`config.mk`:
```
export PLATFORM = asap7
export DESIGN_NAME = alu_seq_responder
export DESIGN_NICKNAME = d
export VERILOG_FILES = /design/src/rtl/alu_seq_responder.sv
export SDC_FILE = /design/constraint.sdc
export NUM_CORES = 1
export LEC_CHECK = 0
export BUFFER_PORTS_ARGS = -buffer_cell BUFx2_ASAP7_75t_R
export CORE_MARGIN = 0.5
export CORE_UTILIZATION = 55
export CORNER = BC
export DETAILED_ROUTE_END_ITERATION = 10
export PLACE_DENSITY_LB_ADDON = 0.12
export SLEW_MARGIN = 20
export SYNTH_ARGS = -nofsm -noshare
export SYNTH_HDL_FRONTEND = slang
export SYNTH_SLANG_ARGS = --single-unit
```
`constraint.sdc`:
```
# times in ps, capacitances in fF
create_clock -name clk -period 800 [get_ports clk]
set_input_delay 80 -clock clk [delete_from_list [all_inputs] [get_ports clk]]
set_output_delay 80 -clock clk [all_outputs]
set_load 2 [all_outputs]
```
`src/rtl/alu_seq_responder.sv`:
```
// alu_seq_responder: handshaked 8-bit ALU, single-cycle logic/add/sub/shift,
// 8-cycle shift-add multiply and restoring divide. Optional ALU_PERF_CNT_EN.
//   clk, rst_n         : clock, async active-low reset
//   req_valid/ready    : request handshake; req_a, req_b operands, req_sel opcode
//   rsp_valid/ready    : response handshake; rsp_result, rsp_carry, rsp_err
//   op_count           : (ALU_PERF_CNT_EN only) saturating handoff count
module alu_seq_responder #(
  parameter int DW   = 8,
  parameter int ITER = 8
) (
  input  logic            clk,
  input  logic            rst_n,
  input  logic            req_valid,
  output logic            req_ready,
  input  logic [DW-1:0]   req_a,
  input  logic [DW-1:0]   req_b,
  input  logic [3:0]      req_sel,
  output logic            rsp_valid,
  input  logic            rsp_ready,
  output logic [2*DW-1:0] rsp_result,
  output logic            rsp_carry,
  output logic            rsp_err
`ifdef ALU_PERF_CNT_EN
  ,
  output logic [15:0]     op_count
`endif
);

  localparam logic [1:0] IDLE = 2'd0;
  localparam logic [1:0] EXEC = 2'd1;
  localparam logic [1:0] DONE = 2'd2;

  logic [1:0]      state;
  logic [DW-1:0]   a_q;
  logic [DW-1:0]   b_q;
  logic            div_q;
  logic [2*DW-1:0] acc;
  logic [2:0]      cnt;

  assign req_ready = (state == IDLE);
  assign rsp_valid = (state == DONE);

  // single-cycle datapath, evaluated on the live request
  logic [DW:0]     sum9;
  logic [DW:0]     dif9;
  logic [2*DW-1:0] s_res;
  logic            s_cy;
  logic            s_err;
  logic            is_iter;

  assign sum9 = {1'b0, req_a} + {1'b0, req_b};
  assign dif9 = {1'b0, req_a} - {1'b0, req_b};
  assign is_iter = (req_sel == 4'b0010) || (req_sel == 4'b0011);

  always_comb begin
    s_res = '0;
    s_cy  = 1'b0;
    s_err = 1'b0;
    unique case (req_sel)
      4'b0000: begin
        s_res = {8'h00, sum9[DW-1:0]};
        s_cy  = sum9[DW];
      end
      4'b0001: begin
        s_res = {8'h00, dif9[DW-1:0]};
        s_cy  = dif9[DW];
      end
      4'b0100: s_res = {8'h00, req_a & req_b};
      4'b0101: s_res = {8'h00, req_a | req_b};
      4'b0110: s_res = {8'h00, req_a ^ req_b};
      4'b0111: s_res = {8'h00, ~req_a};
      4'b1000: begin
        s_res = {8'h00, req_a[DW-2:0], 1'b0};
        s_cy  = req_a[DW-1];
      end
      4'b1001: begin
        s_res = {8'h00, 1'b0, req_a[DW-1:1]};
        s_cy  = req_a[0];
      end
      4'b0010, 4'b0011: s_res = '0;
      default: s_err = 1'b1;
    endcase
  end

  // one iteration of multiply or divide
  logic [2*DW-1:0] mul_add;
  logic [2*DW-1:0] acc_mul;
  logic [DW:0]     rem_t;
  logic            ge;
  logic [DW-1:0]   rem_n;
  logic [2*DW-1:0] acc_div;
  logic [2*DW-1:0] acc_nx;

  assign mul_add = {8'h00, a_q} << cnt;
  assign acc_mul = b_q[cnt] ? acc + mul_add : acc;

  // acc = {remainder, dividend/quotient}; shift one dividend bit in
  assign rem_t   = {acc[2*DW-1:DW], acc[DW-1]};
  assign ge      = (rem_t >= {1'b0, b_q});
  assign rem_n   = ge ? DW'(rem_t - {1'b0, b_q})
                      : rem_t[DW-1:0];
  assign acc_div = {rem_n, acc[DW-2:0], ge};
  assign acc_nx  = div_q ? acc_div : acc_mul;

  always_ff @(posedge clk or negedge rst_n) begin
    if (!rst_n) begin
      state      <= IDLE;
      a_q        <= '0;
      b_q        <= '0;
      div_q      <= 1'b0;
      acc        <= '0;
      cnt        <= '0;
      rsp_result <= '0;
      rsp_carry  <= 1'b0;
      rsp_err    <= 1'b0;
    end else begin
      unique case (state)
        IDLE: begin
          if (req_valid) begin
            a_q <= req_a;
            b_q <= req_b;
            if (is_iter) begin
              state <= EXEC;
              cnt   <= '0;
              div_q <= req_sel[0];
              acc   <= req_sel[0] ? {8'h00, req_a} : '0;
            end else begin
              state      <= DONE;
              rsp_result <= s_res;
              rsp_carry  <= s_cy;
              rsp_err    <= s_err;
            end
          end
        end
        EXEC: begin
          acc <= acc_nx;
          cnt <= cnt + 3'd1;
          if (cnt == 3'(ITER - 1)) begin
            state      <= DONE;
            rsp_result <= acc_nx;
            rsp_carry  <= 1'b0;
            rsp_err    <= div_q && (b_q == '0);
          end
        end
        DONE: begin
          if (rsp_ready) state <= IDLE;
        end
        default: state <= IDLE;
      endcase
    end
  end

`ifdef ALU_PERF_CNT_EN
  always_ff @(posedge clk or negedge rst_n) begin
    if (!rst_n) begin
      op_count <= '0;
    end else if (rsp_valid && rsp_ready &&
                 op_count != 16'hFFFF) begin
      op_count <= op_count + 16'd1;
    end
  end
`endif

endmodule

```
Word-level counts from Yosys, hierarchy flattened
Cells that the tools add are included. Widths: inputs -> output; s select.

Bits in registers: 56. Logic and storage cells: 82. Output and inout bits: 20. Input port bits: 24.

Reduce and logical (&&, ||, !) cells: 12. Add/sub/neg operators: 5. Order comparisons: 2. Shift-type cells: 1. Equality and inequality tests: 17. Mux-type cells: 32. Bitwise gates (word level): 4.

Operators by type and width (number): $mux 16 (7); $pmux 16 s2 (2); $pmux 8 s8 (1); $add 16x16->16 (1); $eq 4x3->1 const B (4); $mux 8 (2); $shl 8x3->16 (1); $reduce_or 10->1 (1); $add 8x8->9 (1); $ge 9x8->1 (1); $reduce_and 3->1 (3); $sub 8x8->9 (1); $and 8x8->8 (1); $eq 4x2->1 const B (2); $eq 4x4->1 const B (2); $logic_not 8->1 (1); $mux 1 (8); $mux 2 (4); $not 8->8 (1); $or 8x8->8 (1); $sub 8x8->8 (1); $xor 8x8->8 (1); $mux 3 (2); $ne 2x2->1 const B (3); other kinds (19) (21).

Depth between registers and ports, before layout
Gate-level depths: netlist (run 1).

Word-level depth: 6. Gate-level depth with buffers: 14. Mapped depth without buffers: 14.

Worst setup path after synthesis (run 1)
OpenSTA, ideal clock, no wires.

Path kind: input port to flip-flop. From: in req_b[0]. To: reg rsp_result[6]. Path buffers: 0. Arrival time: 355.0 ps. Required time: 794.6 ps. Cell stages on the path: 14. Library setup time: 5.4 ps. Slack: 439.7 ps. Cells stage by stage: AND2x2 INVx1 FAx1 MAJx2 MAJx2 FAx1 FAx1 FAx1 INVx1 AO21x1 OR3x1 AO21x1 AO32x1 AO21x1.

Longest elaborated chain between the ends: 5. Elaborated cells between the ends (all ways): 6. Those cells by class: add/sub: 2; mux: 4.

Ends and longest elaborated chain: from (decl) (line 16) `input logic [DW-1:0] req_b,`; $sub 8x8->9 / $add 8x8->9 (equally long branches) (line 52, 51); $pmux 8 s8 * (line 59) `unique case (req_sel)`; $mux 16 * (line 122) `if (is_iter) begin`; $mux 16 * (line 119) `if (req_valid) begin`; $pmux 16 s2 * (line 117) `unique case (state)`; to (signal assigned) (line 129) `rsp_result <= s_res;`; to (signal assigned) (line 140) `rsp_result <= acc_nx;`; to (decl) (line 20) `output logic [2*DW-1:0] rsp_result,`.

Every way passes the cells marked *; elsewhere a longest branch is shown, timed or not. The select of a mux whose other input is x is not followed. A chain may end at the register's enable or synchronous reset.

Worst setup path after layout (run 1)
From: reg cnt[2]. To: reg rsp_result[15].

Longest elaborated chain between the ends: 6. Elaborated cells between the ends (all ways): 11. Those cells by class: add/sub: 1; eq/ne: 2; shift: 1; mux: 6; reduce/logical: 1.

Ends and longest elaborated chain: from (decl) (line 38) `logic [2:0] cnt;`; from (signal assigned) (line 137) `cnt <= cnt + 3'd1;`; $shl 8x3->16 / $bmux 1 s3 (equally long branches) (line 94, 95); $add 16x16->16 / $mux 1 (equally long branches) (line 95) `assign acc_mul = b_q[cnt] ? acc + mul_add : acc;`; $mux 16 (line 95); $mux 16 (line 103) `assign acc_nx = div_q ? acc_div : acc_mul;`; $mux 16 (line 138) `if (cnt == 3'(ITER - 1)) begin`; $pmux 16 s2 (line 117).

Parallel ways exist; a longest one is shown, timed or not. The select of a mux whose other input is x is not followed.

==> results of run 1 <==
final cells by class:
class	count	area [µm²]	area share, %
Tap cell	92	2.68	2.84
Sequential cell	56	21.2	22.5
Tie cell	56	2.45	2.59
Inverter	86	3.78	4.00
Multi-Input combinational cell	541	59.7	63.2
Clock buffer	5	0.510	0.540
Timing Repair Buffer	45	3.57	3.78
Clock inverter	3	0.525	0.556
final timing paths:
kind,to,start,slack [ps]
max,rsp_result[15]$_DFFE_PN0P_,cnt[2]$_DFFE_PN0P_,365
min,rsp_result[12]$_DFFE_PN0P_,rsp_result[12]$_DFFE_PN0P_,39
max reg2reg,rsp_result[15]$_DFFE_PN0P_,cnt[2]$_DFFE_PN0P_,365
min reg2reg,rsp_result[12]$_DFFE_PN0P_,rsp_result[12]$_DFFE_PN0P_,39
max in group asynchronous,cnt[0]$_DFFE_PN0P_,rst_n,693
min in group asynchronous,acc[12]$_DFFE_PN0P_,rst_n,59
critical path, delay by kind of cell, from the launching register on:
family          cells  cell delay (ps)
flops               1               98
simple gates        6              153
buf+inv             1               59
compound gates      3               93
xor+xnor            1               17
layout by cell type, fill, tap and decap left out, types with 3 or more instances in the layout:
cell,synthesis,layout
AOI22x1,8,8
OA21x2,27,27
BUFx4,0,5
INVx1,85,85
AO22x1,8,8
OR4x1,6,6
XOR2x2,8,8
AO221x1,12,12
AND3x1,41,41
FAx1,10,10
OA31x2,3,3
AOI211x1,6,6
XNOR2x2,26,26
TIEHIx1,1,56
OAI21x1,18,18
AOI21x1,12,12
DFFASRHQNx1,56,56
AO211x2,3,3
BUFx2,44,43
OA211x2,30,30
OR3x1,37,37
AO21x1,77,77
AND5x1,4,4
AO32x1,23,23
AND4x1,9,9
OR2x2,10,10
MAJx2,26,26
NAND2x1,39,39
OR5x1,3,3
NOR2x1,27,27
AND2x2,47,47
cells in the mapped netlist (2+ instances only):
master / number / share of area (%)
NOR2x1: 27 / 2.7
AO22x1: 8 / 1.2
OA211x2: 30 / 3.9
OA21x2: 27 / 3.1
BUFx3: 2 / 0.20
XNOR2x1: 2 / 0.39
AND5x1: 4 / 0.53
DFFASRHQNx1: 56 / 24
OA22x2: 2 / 0.33
AOI21x1: 12 / 1.6
XOR2x2: 8 / 1.4
AO221x2: 2 / 0.36
AO21x1: 77 / 7.6
AND3x1: 41 / 4.0
NAND2x1: 39 / 3.8
OA31x2: 3 / 0.74
OR3x1: 37 / 3.6
FAx1: 10 / 2.3
BUFx2: 44 / 3.6
AO221x1: 12 / 2.0
INVx1: 85 / 4.2
XNOR2x2: 26 / 4.7
OAI21x1: 18 / 2.4
NOR3x1: 2 / 0.36
OAI22x1: 2 / 0.33
AOI211x1: 6 / 1.2
OR4x1: 6 / 0.69
AO31x2: 2 / 0.53
AO222x2: 2 / 0.39
AND2x2: 47 / 4.6
AND4x1: 9 / 1.0
OR2x2: 10 / 0.98
OR5x1: 3 / 0.39
AO32x1: 23 / 3.0
AOI22x1: 8 / 1.3
BUFx12f: 2 / 0.59
AO211x2: 3 / 0.79
MAJx2: 26 / 3.8
NAND3x1: 2 / 0.36
cells by family after synthesis:
| group | after synthesis | share of synthesized area, % |
|---|---|---|
| AO/OA/AOI/OAI | 239 | 31.0 |
| AND/OR/NAND/NOR | 230 | 23.5 |
| buffers and inverters | 135 | 8.81 |
| flip-flops | 56 | 23.9 |
| XOR/XNOR | 36 | 6.53 |
| adder cells (fa/ha/maj) | 36 | 6.14 |
| other | 1 | 0.0492 |
per-layer routing:
layer	track usage, %	routed length, µm	up-vias
M1	-	-	2648
M2	30.6	730	3993
M6	0	0	0
M7	0	0	-
M4	1.96	197	55
M5	2.52	48	0
M3	30.0	1150	496
registers in the layout, summed over array words and instances (netlist names), 2 cells and up:
register	flops
a_q	8
acc	16
b_q	8
cnt	3
rsp_result	16
state	2
metrics by stage:
stage	hold WS [ps]	util, %	area (µm²)	instances	power [mW]
final	39.3	60.2	94.5	884	1.21
after global routing	40.8	60.2	94.5	884	1.25
after CTS	39.5	59.9	94.0	882	1.20
after detailed placement	39.4	59.3	93.0	874	1.14
after global placement	38.8	59.3	93.0	874	1.13
after floorplan	37.4	-	91.2	788	1.05
power groups by stage:
stage | combinational (mW) | clock (mW) | sequential, mW
finish | 0.892 | 0.0578 | 0.262
detailed placement | 0.880 | 0 | 0.264
global route | 0.921 | 0.0613 | 0.266
global placement | 0.872 | 0 | 0.262
CTS | 0.881 | 0.0587 | 0.261
floorplan | 0.846 | 0 | 0.208
==> flow_summary_export.csv, run 1 <==
group,metric,value,unit
outcome,outcome,"completed",
critical_path,crit_fanout,23,
critical_path,crit_arrival,473,ps
detailed_routing,via_per_inst,8.14,
layout,antenna_cells,0,
timing,hold_violations,0,
critical_path,start_kind,"register",
clock_tree,htree_levels,2,
clock_tree,clock_latency,49,ps
timing,setup_ws,365,ps
clock_tree,hold_buffers,0,
floorplanning,die-height,13.7,µm
detailed_routing,drt-pass1-iter-count,4,
critical_path,slowest_delay,98,ps
grt,grt_pass1_vias,6330,
clock_tree,clock-sinks,56,
detailed_routing,wirelength,2120,µm
floorplanning,rows,46,
run,drv_cap,0,
grt,grt_max_degree,57,
pwr,sw_frac_of_total,48.0,%
yosys,synth_warnings,1,
detailed_routing,ant_nets,0,
timing,drv_slew,0,
critical_path,required,839,ps
yosys,ys_seq_area_share,23.9,%
clock_tree,root_buffer,"BUFx4",
timing,setup-tns-final,0,ps
floorplanning,initial_core_util,56.6,%
clock_tree,cts_resized,0,
layout,fillers,875,
pwr,p_sw,0.581,mW
pwr,p_seq_share,21.6,%
hold_path,hp-class,"register to register",
floorplanning,ios,44,
layout,area_growth_syn_to_layout,6.35,%
pwr,power_per_cell_area,12800,mW/mm²
critical_path,crit_chain,"INVx1 > OA211x2 > OR3x1 > NAND3x1 > AND4x2 > AND5x1 > OR4x2 > AO32x1 > XNOR2x1 > AND3x2 > OA31x2",
grt,grt_usage,13.5,%
timing,final.min_clock_period,435,ps
placement,gp_congestion,0.607,
floorplanning,fp.coreArea,157,µm²
timing,fmax,2300,MHz
yosys,netlist_instances,733,
layout,final_nets,825,
pwr,ir_drop,2.74,mV
critical_path,endpoint_kind,"register",
grt,overflow,0,
yosys,netlist_area,88.8,µm²
yosys,ys_ff_latch,56,
timing,finClkSkew,5.62,ps
clock_tree,clkTransAtPathRegs,27,ps
timing,maxSlewHeadroom,38.0,%
detailed_routing,drt_iter0_markers,215,
pwr,p_comb_share,73.6,%
floorplanning,die-width,13.7,µm
pwr,power.internal,0.630,mW
clock_tree,cts_tree,"built",
detailed_routing,route.detailed.drc,0,
floorplanning,dieArea,188,µm²
yosys,synth_flop_cell,"DFFASRHQNx1",
hold_path,hold_path_depth,1,
clock_tree,numCtsBuffers,5,
timing,rsz0062_at_grt,"false",
pwr,clkPwrFrac,4.8,%
placement,io_buffer_count,43,
yosys,syn_area_per_cell,0.121,µm²
placement,dpl_worst_slack,371,ps
critical_path,worstSetupPathType,"register to register",
grt,grt_pass1_wl,3270,µm
layout,drive_above_1_share,31.1,%
timing,fin_crit_sh,54.3,%
timing,setup_viol,0,
yosys,async_reset_ff_share,100,%
detailed_routing,wire_per_inst,2.40,µm
yosys,ys_types,47,
critical_path,reg2reg_depth,11,
timing,worst_pin_slew,198,ps
clock_tree,cts_max_path_buffers,2,
placement,post-dp-hpwl,1640,µm
detailed_routing,vias,7192,
clock_tree,cts_setup_buffers,0,
pwr,p_leak,54.2,nW
critical_path,cp_slowest_cell,"DFFASRHQNx1",
(Power assumes the default switching activity.)
==> run 2: changes to the inputs <==
clock period = 433 ps   (was 800 ps; I/O delays follow)
==> flow_summary_export.csv, run 2 (synthesis results as in run 1) <==
group,metric,value,unit
layout,final_nets,828,
clock_tree,clock-sinks,56,
timing,setup_ws,53.8,ps
placement,gp_congestion,0.592,
detailed_routing,ant_nets,0,
timing,finClkSkew,4.08,ps
floorplanning,ios,44,
timing,setup-tns-final,0,ps
critical_path,cp_slowest_cell,"DFFASRHQNx1",
critical_path,required,468,ps
layout,final_common_cell,"INVx1",
grt,grt_usage,13.5,%
detailed_routing,via_per_inst,8.22,
timing,worst_pin_slew,230,ps
pwr,p_sw,1.07,mW
floorplanning,rows,46,
timing,final.min_clock_period,379,ps
timing,worst_hold_slack,9.69,ps
clock_tree,numCtsBuffers,5,
run,drv_cap,0,
layout,area_growth_syn_to_layout,6.42,%
detailed_routing,drt-pass1-iter-count,4,
detailed_routing,wire_per_inst,2.38,µm
layout,drive_above_1_share,31.3,%
floorplanning,dieArea,188,µm²
layout,final_cell_mix,"INVx1 (85), AO21x1 (77), DFFASRHQNx1 (56), TIEHIx1 (56), AND2x2 (47)",
grt,grt_pass1_vias,6427,
grt,overflow,0,
timing,fmax,2640,MHz
timing,drv_slew,0,
pwr,sw_frac_of_total,48.0,%
timing,setup_viol,0,
hold_path,hp-class,"input port to register",
clock_tree,clock_latency,48,ps
placement,io_buffer_count,43,
layout,final_util,60.2,%
placement,post-dp-hpwl,1630,µm
floorplanning,die-width,13.7,µm
clock_tree,cts_setup_buffers,0,
timing,rsz0062_at_grt,"false",
detailed_routing,drt_iter0_markers,286,
timing,maxSlewHeadroom,28.1,%
detailed_routing,vias,7289,
floorplanning,fp.coreArea,157,µm²
pwr,p_seq_share,19.8,%
critical_path,start_kind,"register",
placement,dpl-instance-area,93.5,µm²
critical_path,slowest_delay,79,ps
timing,hold_violations,0,
floorplanning,die-height,13.7,µm
clock_tree,clkTransAtPathRegs,26,ps
critical_path,crit_fanout,25,
floorplanning,initial_core_util,56.6,%
outcome,outcome,"completed",
placement,dpl_worst_slack,61.2,ps
layout,antenna_cells,0,
critical_path,worstSetupPathType,"register to register",
clock_tree,hold_buffers,0,
timing,fin_crit_sh,87.6,%
pwr,ir_drop,4.82,mV
grt,grt_pass1_wl,3290,µm
clock_tree,cts_tree,"built",
layout,instances_no_fill,887,
pwr,p_leak,54.4,nW
detailed_routing,wirelength,2110,µm
grt,grt_max_degree,57,
critical_path,crit_arrival,414,ps
detailed_routing,route.detailed.drc,0,
critical_path,endpoint_kind,"register",
placement,placedCellCount,879,
clock_tree,cts_resized,0,
pwr,power_per_cell_area,23500,mW/mm²
layout,design_area,94.5,µm²
pwr,clkPwrFrac,4.8,%
clock_tree,htree_levels,2,
layout,top_regs,"acc: 16 flops, rsp_result: 16 flops",
critical_path,crit_chain,"BUFx6f > NAND2x1 > OA211x2 > OR3x1 > NAND3x1 > AND4x2 > AND5x1 > OR4x2 > AO32x1 > XNOR2x1 > AND3x2 > OA31x2",
clock_tree,root_buffer,"BUFx4",
clock_tree,cts_max_path_buffers,2,
pwr,p_total,2.23,mW
pwr,power.internal,1.16,mW
pwr,p_comb_share,75.4,%
run 2: changes by cell type in the layout (fill, tap and decap cells not counted):
cell	delta
BUFx3	+4
BUFx10	-1
BUFx12	-1
BUFx6f	+1
run 2: final timing paths:
| check | startpoint | endpoint | slack (ps) | depth (start not counted) |
|---|---|---|---|---|
| worst min register to register | rsp_result[12]$_DFFE_PN0P_ | rsp_result[12]$_DFFE_PN0P_ | 39 | 1 |
| worst max register to register | cnt[1]$_DFFE_PN0P_ | rsp_result[15]$_DFFE_PN0P_ | 54 | 12 |
| worst min-delay path | rsp_ready | state[1]$_DFFE_PN0P_ | 10 | 3 |
| max in group asynchronous | rst_n | b_q[5]$_DFFE_PN0P_ | 356 | 1 |
| min in group asynchronous | rst_n | acc[14]$_DFFE_PN0P_ | 12 | 1 |
| worst max-delay path | cnt[1]$_DFFE_PN0P_ | rsp_result[15]$_DFFE_PN0P_ | 54 | 12 |
run 2: critical path: cells and delay by family, from the launching register on:
| family | cells | cell delay [ps] |
|---|---|---|
| buffers and inverters | 1 | 31 |
| AOI/OAI and AO/OA | 3 | 74 |
| xor gates and xnor gates | 1 | 17 |
| and+or+nand+nor | 7 | 161 |
| DFF | 1 | 79 |
run 2: per-layer routing:
layer,routed length (µm),GRT usage (%),up-vias
M1,-,-,2654
M2,741,31.2,4111
M3,1120,29.6,471
M4,198,1.83,53
M5,46,2.48,0
M6,0,0,0
M7,0,0,-
run 2: layout make-up:
type,count,area (µm²)
Clock buffer,5,0.510
Multi-Input combinational cell,541,59.7
Sequential cell,56,21.2
Tap cell,92,2.68
Tie cell,56,2.45
Timing Repair Buffer,48,3.63
Fill cell,928,62.4
Clock inverter,3,0.525
Inverter,86,3.78
run 2: power by group through the flow:
stage / logic (mW) / clock network, mW / registers, mW
after detailed placement: 1.67 / 0 / 0.444
after global placement: 1.65 / 0 / 0.441
after CTS: 1.67 / 0.107 / 0.438
after floorplan: 1.56 / 0 / 0.385
final: 1.68 / 0.107 / 0.440
after global routing: 1.74 / 0.113 / 0.446
==> run 3: changes to the inputs <==
PLACE_DENSITY_LB_ADDON = 0.1   (was 0.12)
==> flow_summary_export.csv, run 3 (synthesis results as in run 1) <==
group,metric,value,unit
timing,setup_viol,0,
placement,dpl_worst_slack,57.6,ps
timing,drv_slew,0,
grt,overflow,0,
floorplanning,die-height,13.7,µm
layout,area_growth_syn_to_layout,6.42,%
clock_tree,cts_resized,0,
critical_path,start_kind,"register",
critical_path,path_delay_family,"simple AND/OR/NAND/NOR gates",
clock_tree,clock_latency,48,ps
layout,top_regs,"acc: 16 flops, rsp_result: 16 flops",
detailed_routing,vias,7343,
layout,final_common_cell,"INVx1",
clock_tree,clock-sinks,56,
timing,fmax,2600,MHz
critical_path,crit_fanout,13,
detailed_routing,drt-pass1-iter-count,4,
clock_tree,cts_tree,"built",
detailed_routing,via_per_inst,8.28,
timing,final.min_clock_period,385,ps
detailed_routing,drt_iter0_markers,191,
outcome,outcome,"completed",
layout,fillers,865,
layout,seq_area,21.2,µm²
floorplanning,dieArea,188,µm²
hold_path,hp-class,"input port to register",
detailed_routing,wire_per_inst,2.45,µm
layout,drive_above_1_share,31.3,%
pwr,p_leak,54.4,nW
timing,setup_ws,48.4,ps
clock_tree,root_buffer,"BUFx4",
timing,rsz0062_at_grt,"false",
timing,hold_violations,0,
timing,finClkSkew,4.99,ps
clock_tree,hold_buffers,0,
placement,post-dp-hpwl,1680,µm
floorplanning,rows,46,
timing,worst_pin_slew,222,ps
critical_path,required,468,ps
placement,gp_congestion,0.607,
floorplanning,ios,44,
layout,antenna_cells,0,
critical_path,crit_chain,"INVx1 > OA211x2 > OR3x1 > NAND3x1 > AND4x2 > AND5x1 > OR4x2 > AO32x1 > XNOR2x1 > AND3x2 > OA31x2",
critical_path,slowest_delay,67,ps
clock_tree,cts_max_path_buffers,2,
floorplanning,fp.coreArea,157,µm²
placement,io_buffer_count,43,
timing,setup-tns-final,0,ps
grt,grt_pass1_wl,3340,µm
pwr,power_per_cell_area,23600,mW/mm²
floorplanning,die-width,13.7,µm
detailed_routing,route.detailed.drc,0,
critical_path,worstSetupPathType,"register to register",
clock_tree,numCtsBuffers,5,
layout,multiInputGateArea,59.7,µm²
critical_path,endpoint_kind,"register",
detailed_routing,wirelength,2180,µm
run,drv_cap,0,
grt,grt_max_degree,57,
timing,fin_crit_sh,88.8,%
timing,maxSlewHeadroom,30.7,%
critical_path,path_buf_inv,1,
floorplanning,initial_core_util,56.6,%
grt,grt_usage,13.9,%
clock_tree,cts_setup_buffers,0,
clock_tree,clkTransAtPathRegs,28,ps
detailed_routing,ant_nets,0,
layout,final_cell_mix,"INVx1 (85), AO21x1 (77), DFFASRHQNx1 (56), TIEHIx1 (56), AND2x2 (47)",
pwr,ir_drop,4.97,mV
clock_tree,htree_levels,2,
critical_path,crit_arrival,420,ps
grt,grt_pass1_vias,6453,
critical_path,cp_slowest_cell,"DFFASRHQNx1",
layout,final_nets,828,
==> run 3: cell counts in the layout (fill, tap and decap cells not counted) <==
Identical to the previous run, type by type.
==> run 3: where the power goes <==
| part | internal (mW) | total [mW] | switching [mW] |
|---|---|---|---|
| sequential | 0.300 | 0.441 | 0.141 |
| clock | 0.0341 | 0.107 | 0.0725 |
| combinational | 0.823 | 1.69 | 0.865 |
==> run 3: area by class of cell <==
class / count / share of cell area (%)
clock buffer: 5 / 0.540
clock inverter: 3 / 0.555
inverter: 86 / 3.99
multi-input combinational: 541 / 63.2
sequential: 56 / 22.5
tap: 92 / 2.84
tie: 56 / 2.59
timing repair buffer: 48 / 3.84
==> run 3: metrics by stage <==
| step | instances | hold slack, ps | instance area (µm²) | util (%) | power, mW |
|---|---|---|---|---|---|
| floorplan | 788 | 26.4 | 91.2 | - | 1.95 |
| global placement | 879 | 39.2 | 93.5 | 59.6 | 2.09 |
| detailed placement | 879 | 39.2 | 93.5 | 59.6 | 2.11 |
| CTS | 887 | 8.28 | 94.5 | 60.2 | 2.22 |
| global route | 887 | 5.63 | 94.5 | 60.2 | 2.30 |
| finish | 887 | 7.61 | 94.5 | 60.2 | 2.24 |
==> run 3: path summary, 6_finish.rpt <==
check,from,to,slack [ps],cells past startpoint
max in group asynchronous,rst_n,acc[3]$_DFFE_PN0P_,356,1
max reg2reg,cnt[2]$_DFFE_PN0P_,rsp_result[15]$_DFFE_PN0P_,48,11
max,cnt[2]$_DFFE_PN0P_,rsp_result[15]$_DFFE_PN0P_,48,11
min reg2reg,rsp_result[12]$_DFFE_PN0P_,rsp_result[12]$_DFFE_PN0P_,39,1
min in group asynchronous,rst_n,acc[14]$_DFFE_PN0P_,15,1
min,rsp_ready,state[1]$_DFFE_PN0P_,8,3
==> run 3: metal layers <==
layer | global-route usage (%) | part of all wire [%] | routed length (µm)
M7 | 0 | 0 | 0
M5 | 3.02 | 2.8 | 60
M4 | 2.04 | 9.7 | 210
M2 | 31.4 | 35 | 753
M3 | 30.4 | 53 | 1150
M6 | 0 | 0 | 0
==> run 3: worst reg2reg max path, stage by stage, from the launching register on <==
cell         delay [ps]
DFFASRHQNx1          67
INVx1                45
OA211x2              48
OR3x1                28
NAND3x1              19
AND4x2               33
AND5x1               31
OR4x2                20
AO32x1               24
XNOR2x1              17
AND3x2               23
OA31x2               20
